===== src/rtl/morph_pkg.sv =====
`default_nettype none
// +--------------------------------------------------------------------+
// | morph_pkg : shared types and tap-reduction helpers for morph_stream |
// | Revision  : 1.0                                                     |
// +--------------------------------------------------------------------+
package morph_pkg;

  typedef enum logic [1:0] {
    MODE_ERODE  = 2'd0,
    MODE_DILATE = 2'd1,
    MODE_MAJ    = 2'd2,
    MODE_BYPASS = 2'd3
  } mode_t;

  typedef enum logic [1:0] {
    IDLE  = 2'd0,
    FILL  = 2'd1,
    RUN   = 2'd2,
    FLUSH = 2'd3
  } state_t;

  // Largest window (7x7) the helpers have to cover.
  localparam int c_TAPS_MAX = 49;

  function automatic logic [5:0] popcount(input logic [c_TAPS_MAX-1:0] v);
    logic [5:0] n;
    n = '0;
    for (int i = 0; i < c_TAPS_MAX; i++) begin
      n = n + {5'd0, v[i]};
    end
    return n;
  endfunction

  function automatic int maj_threshold(input int k);
    return (k * k) / 2;
  endfunction

endpackage
`default_nettype wire


===== src/rtl/morph_window.sv =====
`default_nettype none
// +--------------------------------------------------------------------+
// | morph_window : K-1 line buffers plus KxK window over a pixel stream |
// | Revision     : 1.0                                                  |
// +--------------------------------------------------------------------+
module morph_window #(
  parameter int IMG_W = 256,
  parameter int K     = 3
) (
  input  logic           clk,
  input  logic           rst,
  input  logic           i_shift,
  input  logic           i_din,
  output logic [K*K-1:0] o_window
);

  // Tap (r,c) is the sample (K-1-r) rows and (K-1-c) columns older than the
  // newest one; rows above the bottom are served from the line buffers.
  localparam int c_LEN = (K - 1) * IMG_W + K - 1;

  logic [c_LEN-1:0] r_hist;

  always_ff @(posedge clk or posedge rst) begin
    if (rst) begin
      r_hist <= '0;
    end else if (i_shift) begin
      r_hist <= {r_hist[c_LEN-2:0], i_din};
    end
  end

  // The bus shows the window as it stands after this cycle's shift, so the
  // filtered result can be registered on the same edge as the accept.
  for (genvar r = 0; r < K; r++) begin : g_row
    for (genvar c = 0; c < K; c++) begin : g_col
      localparam int c_DLY = (K - 1 - r) * IMG_W + (K - 1 - c);
      if (c_DLY == 0) begin : g_live
        assign o_window[r*K+c] = i_din;
      end else begin : g_hist
        assign o_window[r*K+c] = r_hist[c_DLY-1];
      end
    end
  end

endmodule
`default_nettype wire


===== src/rtl/morph_stream.sv =====
`default_nettype none
// +--------------------------------------------------------------------+
// | morph_stream : streaming binary erode/dilate/majority/bypass filter |
// | Revision     : 1.0                                                  |
// +--------------------------------------------------------------------+
module morph_stream
  import morph_pkg::*;
#(
  parameter int   IMG_W      = 256,
  parameter int   IMG_H      = 128,
  parameter int   K          = 3,
  parameter logic BORDER_VAL = 1'b0
) (
  input  logic       clk,
  input  logic       rst,
  input  logic [1:0] i_mode,
  input  logic       i_in_valid,
  input  logic       i_in_pixel,
  output logic       o_in_ready,
  output logic       o_out_valid,
  output logic       o_out_pixel,
  output logic       o_out_sof,
  output logic       o_out_eof,
  output logic       o_busy
);

  localparam int R  = K / 2;
  localparam int XW = (IMG_W > 1) ? $clog2(IMG_W) : 1;
  localparam int YW = (IMG_H > 1) ? $clog2(IMG_H) : 1;
  localparam int CW = $clog2(K * K + 1);

  localparam logic [XW-1:0] c_X_LAST = XW'(IMG_W - 1);
  localparam logic [YW-1:0] c_Y_LAST = YW'(IMG_H - 1);
  localparam logic [XW-1:0] c_X_R    = XW'(R);
  localparam logic [YW-1:0] c_Y_R    = YW'(R);
  localparam logic [XW-1:0] c_X_ONE  = XW'(1);
  localparam logic [YW-1:0] c_Y_ONE  = YW'(1);

  state_t        r_state;
  mode_t         r_mode_q;
  logic [XW-1:0] r_in_x, r_out_x;
  logic [YW-1:0] r_in_y, r_out_y;
  logic          r_in_ready, r_out_valid, r_out_pixel, r_out_sof, r_out_eof, r_busy;

  logic                  w_accept, w_inject, w_shift, w_din, w_emit;
  logic                  w_in_last, w_fill_done, w_out_first, w_out_last, w_result;
  logic [K*K-1:0]        w_window, w_taps;
  logic [c_TAPS_MAX-1:0] w_taps_ext;
  logic [CW-1:0]         w_count;

  assign w_accept    = i_in_valid && r_in_ready;
  assign w_inject    = (r_state == FLUSH);
  assign w_shift     = w_accept || w_inject;
  assign w_din       = w_inject ? BORDER_VAL : i_in_pixel;
  assign w_in_last   = (r_in_x == c_X_LAST) && (r_in_y == c_Y_LAST);
  assign w_fill_done = (r_in_x == c_X_R) && (r_in_y == c_Y_R);
  assign w_out_first = (r_out_x == '0) && (r_out_y == '0);
  assign w_out_last  = (r_out_x == c_X_LAST) && (r_out_y == c_Y_LAST);
  assign w_emit      = w_inject ||
                       (w_accept && ((r_state == RUN) || ((r_state == FILL) && w_fill_done)));

  morph_window #(
    .IMG_W (IMG_W),
    .K     (K)
  ) u_window (
    .clk      (clk),
    .rst      (rst),
    .i_shift  (w_shift),
    .i_din    (w_din),
    .o_window (w_window)
  );

  // Taps falling outside the frame around the current output pixel read the
  // border value; this also hides wrapped rows and the previous frame.
  always_comb begin
    w_taps = '0;
    for (int r = 0; r < K; r++) begin
      for (int c = 0; c < K; c++) begin
        if ((int'(r_out_x) + c - R >= 0) && (int'(r_out_x) + c - R < IMG_W) &&
            (int'(r_out_y) + r - R >= 0) && (int'(r_out_y) + r - R < IMG_H)) begin
          w_taps[r*K+c] = w_window[r*K+c];
        end else begin
          w_taps[r*K+c] = BORDER_VAL;
        end
      end
    end
  end

  always_comb begin
    w_taps_ext              = '0;
    w_taps_ext[K*K-1:0]     = w_taps;
    w_count                 = CW'(popcount(w_taps_ext));
    w_result                = 1'b0;
    case (r_mode_q)
      MODE_ERODE:  w_result = &w_taps;
      MODE_DILATE: w_result = |w_taps;
      MODE_MAJ:    w_result = (w_count > CW'(maj_threshold(K)));
      default:     w_result = w_taps[R*K+R];
    endcase
  end

  always_ff @(posedge clk or posedge rst) begin
    if (rst) begin
      r_state     <= IDLE;
      r_mode_q    <= MODE_ERODE;
      r_in_x      <= '0;
      r_in_y      <= '0;
      r_out_x     <= '0;
      r_out_y     <= '0;
      r_in_ready  <= 1'b1;
      r_out_valid <= 1'b0;
      r_out_pixel <= 1'b0;
      r_out_sof   <= 1'b0;
      r_out_eof   <= 1'b0;
      r_busy      <= 1'b0;
    end else begin
      r_out_valid <= w_emit;
      r_out_pixel <= w_emit && w_result;
      r_out_sof   <= w_emit && w_out_first;
      r_out_eof   <= w_emit && w_out_last;

      if (w_emit) begin
        if (r_out_x == c_X_LAST) begin
          r_out_x <= '0;
          r_out_y <= (r_out_y == c_Y_LAST) ? '0 : r_out_y + c_Y_ONE;
        end else begin
          r_out_x <= r_out_x + c_X_ONE;
        end
      end

      if (w_accept) begin
        if (r_in_x == c_X_LAST) begin
          r_in_x <= '0;
          r_in_y <= (r_in_y == c_Y_LAST) ? '0 : r_in_y + c_Y_ONE;
        end else begin
          r_in_x <= r_in_x + c_X_ONE;
        end
      end

      case (r_state)
        IDLE: if (w_accept) begin
          r_mode_q <= mode_t'(i_mode);
          r_busy   <= 1'b1;
          r_state  <= FILL;
        end
        FILL: if (w_accept && w_fill_done) begin
          r_state <= RUN;
        end
        RUN: if (w_accept && w_in_last) begin
          r_in_ready <= 1'b0;
          r_state    <= FLUSH;
        end
        FLUSH: if (w_out_last) begin
          r_in_ready <= 1'b1;
          r_busy     <= 1'b0;
          r_state    <= IDLE;
        end
      endcase
    end
  end

  assign o_in_ready  = r_in_ready;
  assign o_out_valid = r_out_valid;
  assign o_out_pixel = r_out_pixel;
  assign o_out_sof   = r_out_sof;
  assign o_out_eof   = r_out_eof;
  assign o_busy      = r_busy;

endmodule
`default_nettype wire


===== config.mk =====
export PLATFORM = asap7
export DESIGN_NAME = morph_stream
export DESIGN_NICKNAME = d
export VERILOG_FILES = /design/src/rtl/morph_pkg.sv /design/src/rtl/morph_window.sv /design/src/rtl/morph_stream.sv
export SDC_FILE = /design/constraint.sdc
export NUM_CORES = 1
export LEC_CHECK = 0
export ABC_AREA = 1
export BUFFER_PORTS_ARGS = -buffer_cell BUFx3_ASAP7_75t_R
export CAP_MARGIN = 20
export CORE_ASPECT_RATIO = 0.5
export CORE_MARGIN = 1.2
export CORE_UTILIZATION = 57
export CORNER = TC
export CTS_CLUSTER_SIZE = 20
export DETAILED_ROUTE_END_ITERATION = 7
export PLACE_DENSITY = 0.76
export REMOVE_ABC_BUFFERS = 1
export SLEW_MARGIN = 20
export SYNTH_ARGS = -nofsm -noshare
export SYNTH_HDL_FRONTEND = slang
export SYNTH_HIERARCHICAL = 1
export SYNTH_MINIMUM_KEEP_SIZE = 0
export SYNTH_SLANG_ARGS = --single-unit

===== constraint.sdc =====
# times in ps, capacitances in fF
create_clock -name clk -period 2060 [get_ports clk]
set_clock_uncertainty 5 [all_clocks]
set_input_delay 618 -clock clk [delete_from_list [all_inputs] [get_ports clk]]
set_output_delay 618 -clock clk [all_outputs]
set_load 3 [all_outputs]

Yosys cells after proc, flatten, opt, wreduce, memory -nomap -nowiden
Index checks and enable logic that the tools add are counted.
{"block": "totals", "register_bits": 554, "in_bits": 6, "out_inout_bits": 6, "wordCells": 139}
{"block": "classes", "n_addsub": 22, "n_lt_le_gt_ge": 13, "eq_ne": 15, "n_mux": 26, "n_reduce_logical": 50}
{"op": "logical AND 1 bit", "n": 33}
{"op": "greater-or-equal comparator 9 x 1 -> 1 bit, second input constant", "n": 3}
{"op": "subtractor 8 x 1 -> 9 bit, second input constant", "n": 3}
{"op": "adder 4 x 1 -> 4 bit", "n": 5}
{"op": "greater-or-equal comparator 10 x 1 -> 1 bit, second input constant", "n": 2}
{"op": "< comparator 10 bit, second input constant", "n": 2}
{"op": "subtractor 9 x 1 -> 10 bit, second input constant", "n": 2}
{"op": "< comparator 9 bit, second input constant", "n": 2}
{"op": "adder 8 x 1 -> 8 bit, second input constant", "n": 2}
{"op": "equality test 8 bit, second input constant", "n": 2}
{"op": "two-way mux 8 bit", "n": 2}
{"op": "adder 7 x 1 -> 7 bit, second input constant", "n": 2}
{"op": "equality test 7 bit, second input constant", "n": 2}
{"op": "two-way mux 1 bit", "n": 14}
{"op": "two-way mux 7 bit", "n": 2}
{"op": "< comparator 9 x 10 -> 1 bit, second input constant", "n": 1}
{"op": "adder 8 x 1 -> 9 bit, second input constant", "n": 1}
{"op": "adder 8 x 2 -> 9 bit, second input constant", "n": 1}
{"op": "< comparator 8 x 9 -> 1 bit, second input constant", "n": 1}
{"op": "AND reduction 9 bit", "n": 1}
{"op": "OR reduction 9 bit", "n": 1}
{"op": "adder 7 x 1 -> 8 bit, second input constant", "n": 1}
{"op": "adder 7 x 2 -> 8 bit, second input constant", "n": 1}
{"op": "equality test 8 x 1 -> 1 bit, second input constant", "n": 1}
{"op": "23 further kinds", "n": 39}

Logic depth before layout (Yosys ltp)
Gate-level depths: netlist (run 1).
{"block": "logic_depth", "depth_word": 18, "mapped_depth": 18, "depth_no_buf": 18}

By module
Netlist (run 1), hierarchy kept.
{"mod": "morph_window", "n_inst": 1, "cells_per_inst": 2695, "area_per_inst_um2": 382.812, "seq_area_each_um2": 194.847}
{"mod": "morph_stream", "n_inst": 1, "cells_per_inst": 291, "area_per_inst_um2": 39.628, "seq_area_each_um2": 15.163}

Least setup slack after synthesis (run 1)
Ideal clock, no wire load.
{"block": "synth_path", "kind": "input to register", "startpoint": "input i_in_pixel", "endpoint": "register r_out_pixel (netlist: o_out_pixel)", "setup_ps": 22.6, "arrival_time_ps": 901.2, "t_required_ps": 2032.4, "path_slack_ps": 1131.2, "path_stages": 14, "n_path_buf": 1, "path_cell_list": "AND2x2 > BUFx2 > INVx1 > AOI21x1 > NAND3x1 > AOI21x1 > OAI21x1 > AOI21x1 > NOR2x1 > FAx1 > OAI21x1 > OAI21x1 > NAND2x1 > AOI21x1"}
{"block": "synth_between", "elab_chain_cells": 6, "elab_cells_between_ends": 8, "cone_classes": "add/sub: 1; order compare: 1; mux: 3; reduce/logical: 3"}
{"element": "from (decl)", "line": "morph_stream.sv:18", "rtl": "input logic i_in_pixel,"}
{"element": "two-way mux 1 bit (*)", "line": "morph_stream.sv:54", "rtl": "assign w_din = w_inject ? BORDER_VAL : i_in_pixel;"}
{"element": "net w_window[8]", "line": "morph_stream.sv:47", "rtl": "logic [K*K-1:0] w_window, w_taps;"}
{"element": "two-way mux 1 bit (*)", "line": "morph_stream.sv:79", "rtl": "if ((int'(r_out_x) + c - R >= 0) && (int'(r_out_x) + c - R < IMG_W) &&"}
{"element": "adder 4 x 1 -> 4 bit", "line": "morph_pkg.sv:29", "rtl": "n = n + {5'd0, v[i]};"}
{"element": "greater-than comparator 4 x 3 -> 1 bit", "line": "morph_stream.sv:97", "rtl": "MODE_MAJ: w_result = (w_count > CW'(maj_threshold(K)));"}
{"element": "one-hot mux 1 bit (3 select lines) (*)", "line": "morph_stream.sv:94", "rtl": "case (r_mode_q)"}
{"element": "logical AND 1 bit (*)", "line": "morph_stream.sv:118", "rtl": "r_out_pixel <= w_emit && w_result;"}
{"element": "to (signal assigned)", "line": "morph_stream.sv:118"}
{"element": "to (decl)", "line": "morph_stream.sv:43", "rtl": "logic r_in_ready, r_out_valid, r_out_pixel, r_out_sof, r_out_eof, r_busy;"}
The timed path passes the listed nets; every way through them passes the cells marked *.
A chain may end at the register's enable or synchronous reset.

Worst setup path in the final report (run 1)
{"block": "layout_path", "startpoint": "input i_in_valid", "endpoint": "register u_window.r_hist[107]"}
{"block": "layout_between", "elab_chain_cells": 2}
{"element": "from (decl)", "line": "morph_stream.sv:17", "rtl": "input logic i_in_valid,"}
{"element": "logical AND 1 bit", "line": "morph_stream.sv:51", "rtl": "assign w_accept = i_in_valid && r_in_ready;"}
{"element": "logical OR 1 bit", "line": "morph_stream.sv:53", "rtl": "assign w_shift = w_accept || w_inject;"}
{"element": "net w_shift", "line": "morph_stream.sv:45", "rtl": "logic w_accept, w_inject, w_shift, w_din, w_emit;"}
{"element": "to (signal assigned)", "line": "morph_window.sv:27", "rtl": "r_hist <= {r_hist[c_LEN-2:0], i_din};"}
{"element": "to (decl)", "line": "morph_window.sv:21", "rtl": "logic [c_LEN-1:0] r_hist;"}
The timed path passes the listed nets, and every way through them passes these cells.

==> results of run 1 <==
worst max-delay path, stage by stage:
cell and delay (ps):
BUFx3 16, AO21x2 86, INVx13 77, BUFx10 91, BUFx3 110, NAND2x1 51
NAND2x2 12
power groups by stage:
stage	clock (W)	combinational [W]	sequential (W)
final	0.000201	0.0000520	0.000191
after global routing	0.000213	0.0000557	0.000191
after CTS	0.000204	0.0000508	0.000191
after detailed placement	0	0.0000507	0.000196
after global placement	0	0.0000503	0.000196
after floorplan	0	0.0000451	0.000196
sequential cells by signal, summed over array words and instances, names as in the netlist:
| register | count |
|---|---|
| r_out_x | 8 |
| o_out_valid | 1 |
| r_in_x | 8 |
| r_mode_q | 2 |
| u_window/r_hist | 514 |
| o_out_eof | 1 |
| o_out_pixel | 1 |
| o_busy | 1 |
| o_out_sof | 1 |
| r_in_y | 7 |
| o_in_ready | 1 |
| r_state | 2 |
| r_out_y | 7 |
cell type report:
type	count	area share, %
tie cells	554	5.39
flip-flops and latches	554	46.7
clock buffers	31	2.11
repair buffers	34	1.21
inverters	568	5.60
well taps	176	1.14
multi-input cells	1734	37.8
clock inverters	1	0.0227
path summary, 6_finish.rpt:
kind,startpoint,end,slack (ps),cells after the start
min in group asynchronous,rst,u_window/r_hist[7],535,2
hold / removal,u_window/r_hist[476],u_window/r_hist[477],50,3
setup / recovery,i_in_valid,u_window/r_hist[107],934,7
max in group asynchronous,rst,u_window/r_hist[105],1181,4
setup reg to reg,r_state[1],u_window/r_hist[107],1350,7
hold reg to reg,u_window/r_hist[476],u_window/r_hist[477],50,3
per-layer routing:
metal	part of all wire, %	track usage [%]	vias up
M7	0	0	-
M6	0	0	0
M5	1.8	0.941	0
M4	5.0	1.09	73
M3	52	15.2	566
M2	42	17.5	12311
M1	-	-	8783
cell usage after synthesis (4+ instances only):
cell type	n	share of area (%)
AND2x2	12	0.25
AND3x1	15	0.31
AND4x1	6	0.14
AO21x1	18	0.37
AOI21x1	16	0.44
BUFx12f	35	2.2
BUFx2	30	0.52
BUFx3	54	1.1
BUFx4f	6	0.17
DFFASRHQNx1	554	50
INVx1	563	5.8
NAND2x1	1321	27
NAND2x2	238	8.2
NOR2x1	32	0.66
NOR2x2	4	0.14
OAI21x1	19	0.52
OR3x1	9	0.19
XOR2x2	24	0.91
kinds of logic (layout without fill, tap and decap cells):
group	after synthesis	after routing	synth area share (%)
AOI/OAI and AO/OA	55	55	1.39
other	2	554	0.0207
xor gates and xnor gates	29	29	1.11
adders and majority gates	2	2	0.0966
DFF	554	554	49.7
buffers and inverters	696	634	10.0
and+or+nand+nor	1648	1648	37.7
per-stage QoR:
stage          area (µm²)  setup TNS, ps  hold WS [ps]  setup slack [ps]  utilization, %
4_1_cts               448              0          49.1              1019            61.6
3_3_place_gp          438              0          51.9               899            60.3
6_report              450              0          50.1               934            61.9
5_1_grt               450              0          53.9               966            61.9
2_1_floorplan         429        -960496          50.3             -1884               -
3_5_place_dp          438              0          52.8               897            60.3
==> impl_metrics.py, run 1 <==
metrics = {
    "finish": {
        "mostFrequentLayoutCell": "NAND2x1",
        "area_growth_pct": 6.45,
        "antenna_cells": 0,
        "fin_cells": 3652,
        "final_nets": 3485,
        "final_cell_mix": "1321 x NAND2x1, 562 x INVx1, 554 x DFFASRHQNx1, 554 x TIEHIx1, 238 x NAND2x2",
        "multiInputGateArea_um2": 170,
        "drive_gt1_share_pct": 10.3,
        "fillers": 3692,
        "regArea_um2": 210,
    },
    "critical_path": {
        "end_kind": "flop",
        "crit_path_start_kind": "primary input",
        "worstPathRequired_ps": 2144,
        "worstSetupPathType": "primary input to flop",
        "cp_max_fo": 135,
        "worstPathArrival_ps": 1210,
    },
    "pwr": {
        "combPwrFrac_pct": 11.7,
        "p_total_w": 0.000444,
        "p_leak_nw": 311,
        "power.share.switching_pct": 32.7,
        "p_int_w": 0.000299,
        "clockPowerShare_pct": 45.2,
        "power_frac_seq_pct": 43.1,
        "powerDensity_nw_per_um2": 987,
        "p_sw_w": 0.000145,
        "ir_drop_uv": 722,
    },
    "clock_network": {
        "clk_latency_ps": 105,
        "clockRootBuffer": "BUFx8",
        "post_cts_resize_count": 0,
        "cts_buffers": 31,
        "cts-hold-fix-buffers": 0,
        "cts_tree": "built",
        "htree_levels": 1,
        "postCtsSetupBuffers": 0,
        "cts_sinks": 554,
        "clk_pin_slew_ps": 19,
        "clock_path_buffers": 3,
    },
    "yosys": {
        "syn_inst": 2986,
        "synth_ff_type": "DFFASRHQNx1",
        "yosysSeqAreaShare_pct": 49.7,
        "yosysWarnings": 33,
        "syn-cell-area_um2": 422,
        "async_flop_share_pct": 100,
        "syn_avg_cell_area_um2": 0.141,
        "ys_seq_elements": 554,
        "yosys.cell_types.count": 35,
    },
    "drt": {
        "wl_m3_um": 2560,
        "first_pass_iters": 4,
        "wirelength_um": 4960,
        "route.detailed.drc": 0,
        "drt_iter0_drc": 606,
        "wl_m2_um": 2060,
        "wl_m4_um": 250,
        "wire_per_inst_um": 1.36,
        "avgViaCountPerCell": 5.95,
        "drt.antenna.violating_nets": 0,
        "vias": 21733,
    },
    "grt": {
        "overflow": 0,
        "grt_max_degree": 136,
        "grt_util_all_layers_pct": 7.13,
        "grt_first_pass_wirelength_um": 9050,
        "grt_pass1_vias": 21320,
    },
    "place": {
        "dp_cells": 3615,
        "place_hpwl_um": 3050,
        "globalplace.congestion": 0.531,
        "portBuffers": 11,
    },
    "floorplan": {
        "die-area_um2": 885,
        "ios": 12,
        "fp.coreArea_um2": 727,
        "rows": 70,
        "initial_utilization_pct": 58.1,
        "dieWidth_um": 40.9,
        "die_y_um": 21.7,
    },
    "sta": {
        "fin_crit_ps": 1126,
        "hold_viol_final": 0,
        "rsz0062_at_grt": "no",
        "report.final.setup_viol": 0,
        "fmax_mhz": 888,
        "post-route-period-util_pct": 54.6,
        "max_slew.worst_pin.slew_ps": 328,
        "slew_violations": 17,
        "slew-limit-headroom_pct": -2.40,
    },
    "status": {
        "status": "complete, but fails checks",
        "violations": "slew limit",
    },
    "flow_run": {
        "maxCapViolCount": 0,
    },
    "worst_hold_path": {
        "hold_path.class": "flop to flop",
    },
}
No activity file was read; power rests on OpenSTA's default activity.
==> run 2, diff against run 1 <==
==> constraint.sdc (replaced) <==
# times in ps, capacitances in fF
create_clock -name clk -period 1000 [get_ports clk]
set_clock_uncertainty 5 [all_clocks]
set_input_delay 300 -clock clk [delete_from_list [all_inputs] [get_ports clk]]
set_output_delay 300 -clock clk [all_outputs]
set_load 3 [all_outputs]
==> run 2 against run 1 <==
  * The run still ends with slew limit unresolved
  * Sequential share of layout area about the same
  * Via count down 1.2%
  * Combinational power up 110%
  * Sequential power up 110%
==> impl_metrics.py, run 2 (synthesized netlist as in run 1, its figures left out) <==
metrics = {
    "finish": {
        "area_growth_pct": 6.42,
        "final_nets": 3484,
        "fillers": 3718,
        "mostFrequentLayoutCell": "NAND2x1",
        "drive_gt1_share_pct": 10.3,
        "fin_cells": 3653,
        "top_register": "u_window/r_hist",
        "largest_reg_flops": 514,
        "final_cell_mix": "1321 x NAND2x1, 562 x INVx1, 554 x DFFASRHQNx1, 554 x TIEHIx1, 238 x NAND2x2",
        "antenna_cells": 0,
        "top_regs": "u_window/r_hist: 514 flops, r_in_x: 8 flops, r_out_x: 8 flops",
    },
    "grt": {
        "grt_pass1_vias": 21102,
        "grt_util_all_layers_pct": 7.13,
        "grt_first_pass_wirelength_um": 9050,
        "overflow": 0,
        "grt_max_degree": 150,
    },
    "clock_network": {
        "clock_path_buffers": 3,
        "cts_sinks": 554,
        "clockRootBuffer": "BUFx8",
        "htree_levels": 1,
        "cts-hold-fix-buffers": 0,
        "clk_latency_ps": 104,
        "cts_buffers": 31,
        "postCtsSetupBuffers": 0,
        "clk_pin_slew_ps": 16,
        "post_cts_resize_count": 0,
        "cts_tree": "built",
    },
    "pwr": {
        "clockPowerShare_pct": 45.5,
        "p_int_w": 0.000617,
        "power.share.switching_pct": 32.8,
        "power_frac_seq_pct": 42.9,
        "ir_drop_uv": 1200,
        "powerDensity_nw_per_um2": 2040,
        "p_leak_nw": 311,
        "p_sw_w": 0.000301,
        "combPwrFrac_pct": 11.6,
    },
    "critical_path": {
        "cp_max_fo": 4,
        "r2r-end": "o_out_pixel",
        "worstPathRequired_ps": 1090,
        "end_kind": "flop",
        "worstSetupPathType": "flop to flop",
        "rrSetupSlack_ps": 357,
        "worstPathArrival_ps": 732,
        "rr_startpoint": "r_out_x[1]",
        "endpoint": "o_out_pixel",
        "crit_path_start_kind": "flop",
        "cp-startpoint": "r_out_x[1]",
        "reg2reg_depth": 18,
    },
    "place": {
        "portBuffers": 11,
        "dp_cells": 3616,
        "place_ws_ps": 335,
        "place_hpwl_um": 3050,
        "globalplace.congestion": 0.539,
    },
    "sta": {
        "fmax_mhz": 1560,
        "rsz0062_at_grt": "no",
        "hold_viol_final": 0,
        "fin_crit_ps": 643,
        "max_slew.worst_pin.slew_ps": 346,
        "slew-limit-headroom_pct": -8.02,
        "setup_ws_ps": 357,
        "post-route-period-util_pct": 64.3,
        "report.final.setup_viol": 0,
        "slew_violations": 33,
        "holdWs_ps": 52.4,
    },
    "flow_run": {
        "maxCapViolCount": 0,
    },
    "floorplan": {
        "die-area_um2": 885,
        "ios": 12,
        "die_y_um": 21.7,
        "initial_utilization_pct": 58.1,
        "rows": 70,
        "dieWidth_um": 40.9,
        "fp.coreArea_um2": 727,
    },
    "drt": {
        "drt.antenna.violating_nets": 0,
        "vias": 21462,
        "route.detailed.drc": 0,
        "drt_iter0_drc": 631,
        "wire_per_inst_um": 1.36,
        "avgViaCountPerCell": 5.88,
        "wirelength_um": 4950,
        "first_pass_iters": 4,
    },
    "status": {
        "status": "complete, but fails checks",
        "violations": "slew limit",
    },
    "worst_hold_path": {
        "hp-start": "u_window/r_hist[0]",
        "hold_path.class": "flop to flop",
    },
}
run 2: cell types whose count changed in the layout (fill, tap and decap cells not counted), sizes merged:
cell	change
INV	+1
run 2: worst max-delay path, stage by stage (launching register included):
cell and delay (ps):
DFFASRHQNx1 71, AND2x2 30, AND3x1 17, NAND2x1 21, INVx1 16, OR3x1 36, INVx1 19, FAx1 114
INVx1 65, OAI21x1 36, AOI21x1 25, OAI21x1 14, AOI21x1 20, NOR2x1 18, FAx1 61, OAI21x1 23
OAI21x1 15, NAND2x1 16, AOI21x1 10
run 2: how the worst min path moves through the flow:
| stage | to | cells after the start | slack (ps) |
|---|---|---|---|
| 2_1_floorplan | u_window/r_hist[0] | 1 | 50 |
| 3_3_place_gp | u_window/r_hist[0] | 1 | 52 |
| 3_5_place_dp | u_window/r_hist[0] | 1 | 53 |
| 4_1_cts | u_window/r_hist[0] | 1 | 52 |
| 5_1_grt | u_window/r_hist[0] | 1 | 53 |
| 6_report | u_window/r_hist[0] | 1 | 52 |
run 2: final cells by class:
class / instances / area [µm²] / area share [%]
clock buffer: 32 / 9.58 / 2.13
clock inverter: 2 / 0.233 / 0.0519
inverter: 568 / 25.2 / 5.60
multi-input combinational: 1734 / 170 / 37.8
sequential: 554 / 210 / 46.7
tap: 176 / 5.13 / 1.14
tie: 554 / 24.2 / 5.39
timing repair buffer: 33 / 5.10 / 1.14
run 2: layer usage:
layer | routed length (µm) | share of wire, % | GRT usage, %
M5 | 89 | 1.8 | 0.914
M3 | 2550 | 52 | 15.2
M4 | 232 | 4.7 | 1.11
M7 | 0 | 0 | 0
M2 | 2080 | 42 | 17.6
M6 | 0 | 0 | 0
run 2: metrics by stage:
stage / setup TNS [ps] / power (W) / utilization (%) / cell area, µm²
after floorplan: -1736730 / 0.000496 / - / 429
after global placement: 0 / 0.000508 / 60.3 / 438
after detailed placement: 0 / 0.000509 / 60.3 / 438
after CTS: 0 / 0.000925 / 61.7 / 448
after global routing: 0 / 0.000953 / 61.9 / 450
final: 0 / 0.000918 / 61.9 / 450
run 2: power groups by stage:
| stage | logic, W | clock network (W) | registers (W) |
|---|---|---|---|
| 2_1_floorplan | 0.0000927 | 0 | 0.000403 |
| 3_3_place_gp | 0.000104 | 0 | 0.000404 |
| 3_5_place_dp | 0.000105 | 0 | 0.000404 |
| 4_1_cts | 0.000105 | 0.000426 | 0.000394 |
| 5_1_grt | 0.000114 | 0.000445 | 0.000394 |
| 6_report | 0.000107 | 0.000418 | 0.000394 |
==> run 3, diff against run 2 <==
==> constraint.sdc (replaced) <==
# times in ps, capacitances in fF
create_clock -name clk -period 555 [get_ports clk]
set_clock_uncertainty 5 [all_clocks]
set_input_delay 166.5 -clock clk [delete_from_list [all_inputs] [get_ports clk]]
set_output_delay 166.5 -clock clk [all_outputs]
set_load 3 [all_outputs]
==> run 3 against run 2 <==
  * The flow now finishes without violations
  * Utilization increased by 0.53 points
  * Routed wire length grew 3.1%
  * Sequential cell count unchanged
  * Clock power increased by 79%
  * Register-to-register slack worse by 330 ps
  * Hold slack worse by 0.11 ps
  * Largest cell class unchanged
==> impl_metrics.py, run 3 (synthesized netlist as in run 1, its figures left out) <==
metrics = {
    "finish": {
        "mostFrequentLayoutCell": "NAND2x1",
        "largest_reg_flops": 514,
        "fillers": 3689,
        "final_nets": 3533,
        "top_register": "u_window/r_hist",
        "drive_gt1_share_pct": 11.5,
        "final_cell_mix": "1321 x NAND2x1, 562 x INVx1, 554 x DFFASRHQNx1, 554 x TIEHIx1, 238 x NAND2x2",
        "antenna_cells": 0,
        "top_regs": "u_window/r_hist: 514 flops, r_in_x: 8 flops, r_out_x: 8 flops",
        "area_growth_pct": 7.34,
    },
    "floorplan": {
        "initial_utilization_pct": 58.1,
        "die-area_um2": 885,
        "ios": 12,
        "fp.coreArea_um2": 727,
        "die_y_um": 21.7,
        "rows": 70,
        "dieWidth_um": 40.9,
    },
    "clock_network": {
        "post_cts_resize_count": 0,
        "clk_pin_slew_ps": 18,
        "clock_path_buffers": 3,
        "cts_tree": "built",
        "cts_buffers": 31,
        "htree_levels": 1,
        "postCtsSetupBuffers": 0,
        "clk_latency_ps": 104,
        "cts-hold-fix-buffers": 0,
        "clockRootBuffer": "BUFx8",
        "cts_sinks": 554,
    },
    "sta": {
        "post-route-period-util_pct": 95.7,
        "slew_violations": 0,
        "hold_viol_final": 0,
        "rsz0062_at_grt": "no",
        "max_slew.worst_pin.slew_ps": 260,
        "setup_ws_ps": 24.1,
        "holdWs_ps": 52.3,
        "slew-limit-headroom_pct": 18.6,
        "fmax_mhz": 1880,
        "fin_crit_ps": 531,
        "report.final.setup_viol": 0,
        "setup_tns_ps": 0,
    },
    "drt": {
        "route.detailed.drc": 0,
        "wirelength_um": 5100,
        "first_pass_iters": 4,
        "wire_per_inst_um": 1.38,
        "drt_iter0_drc": 722,
        "avgViaCountPerCell": 5.91,
        "drt.antenna.violating_nets": 0,
        "vias": 21862,
    },
    "place": {
        "portBuffers": 11,
        "globalplace.congestion": 0.520,
        "place_ws_ps": 14.0,
        "place_hpwl_um": 3330,
    },
    "critical_path": {
        "cp_common_cell": "OAI21x1",
        "crit_path_start_kind": "flop",
        "worstSetupPathType": "flop to flop",
        "path_cells": "AND2x2 > AND3x1 > NAND2x1 > INVx1 > OR3x1 > INVx1 > FAx1 > INVx1 > OAI21x1 > AOI21x1 > OAI21x1 > AOI21x1 > NOR2x1 > FAx1 > OAI21x1 > OAI21x1 > NAND2x1 > AOI21x1",
        "end_kind": "flop",
        "crit_path_max_incr_delay_ps": 60,
        "worstPathRequired_ps": 645,
        "worstPathArrival_ps": 621,
        "cp_slowest_cell": "DFFASRHQNx1",
        "cp_max_fo": 4,
    },
    "grt": {
        "overflow": 0,
        "grt_first_pass_wirelength_um": 9180,
        "grt_pass1_vias": 21073,
        "grt_util_all_layers_pct": 7.29,
        "grt_max_degree": 106,
    },
    "pwr": {
        "powerDensity_nw_per_um2": 3660,
        "p_leak_nw": 317,
        "ir_drop_uv": 2810,
    },
    "flow_run": {
        "maxCapViolCount": 0,
    },
    "status": {
        "status": "completed",
    },
    "worst_hold_path": {
        "hold_path.class": "flop to flop",
    },
}
-- run 3: cell types whose count changed in the layout (fill, tap and decap cells not counted), sizes merged --
| cell | delta |
|---|---|
| BUF | +48 |
-- run 3: worst paths after layout --
check                                    from                   end  slack (ps)  cells after the start
setup / recovery                   r_out_x[0]           o_out_pixel          24                     18
hold / removal             u_window/r_hist[0]    u_window/r_hist[0]          52                      1
setup reg to reg                   r_out_x[0]           o_out_pixel          24                     18
hold reg to reg            u_window/r_hist[0]    u_window/r_hist[0]          52                      1
max in group asynchronous                 rst  u_window/r_hist[436]         296                      3
min in group asynchronous                 rst  u_window/r_hist[258]          78                      2
-- run 3: area by class of cell --
class                           instances  area [µm²]  area share (%)
Sequential cell                       554         210            46.3
Multi-Input combinational cell       1734         170            37.5
Inverter                              568        25.2            5.55
Tie cell                              554        24.2            5.34
Clock buffer                           31        9.51            2.10
Timing Repair Buffer                   82        9.04            1.99
Tap cell                              176        5.13            1.13
Clock inverter                          2       0.248          0.0547
-- run 3: stage by stage --
step / utilization [%] / cells / instance area, µm² / power, W
after global routing: 62.4 / 3701 / 453 / 0.00172
after global placement: 61.0 / 3665 / 443 / 0.000923
final: 62.4 / 3701 / 453 / 0.00166
after detailed placement: 61.0 / 3665 / 443 / 0.000926
after floorplan: - / 3410 / 429 / 0.000893
after CTS: 62.4 / 3698 / 453 / 0.00167
-- run 3: report_power, final --
part	total, W	internal (W)	switching, W
clock network	0.000750	0.000368	0.000382
registers	0.000710	0.000698	0.0000120
logic	0.000198	0.0000470	0.000151
-- run 3: layer usage --
metal	GRT usage (%)	part of all wire [%]	vias up	wire, µm
M6	0	0	0	0
M3	15.3	51	611	2600
M1	-	-	8880	-
M5	0.835	1.6	0	81
M4	1.11	5.3	64	271
M2	18.4	42	12307	2140
M7	0	0	-	0
-- run 3: critical path, delay by kind of cell (launching register included) --
kind	cells	cell delay, ps
adders and majority gates	2	118
AOI/OAI and AO/OA	7	139
DFF	1	60
buffers and inverters	3	69
and+or+nand+nor	6	129
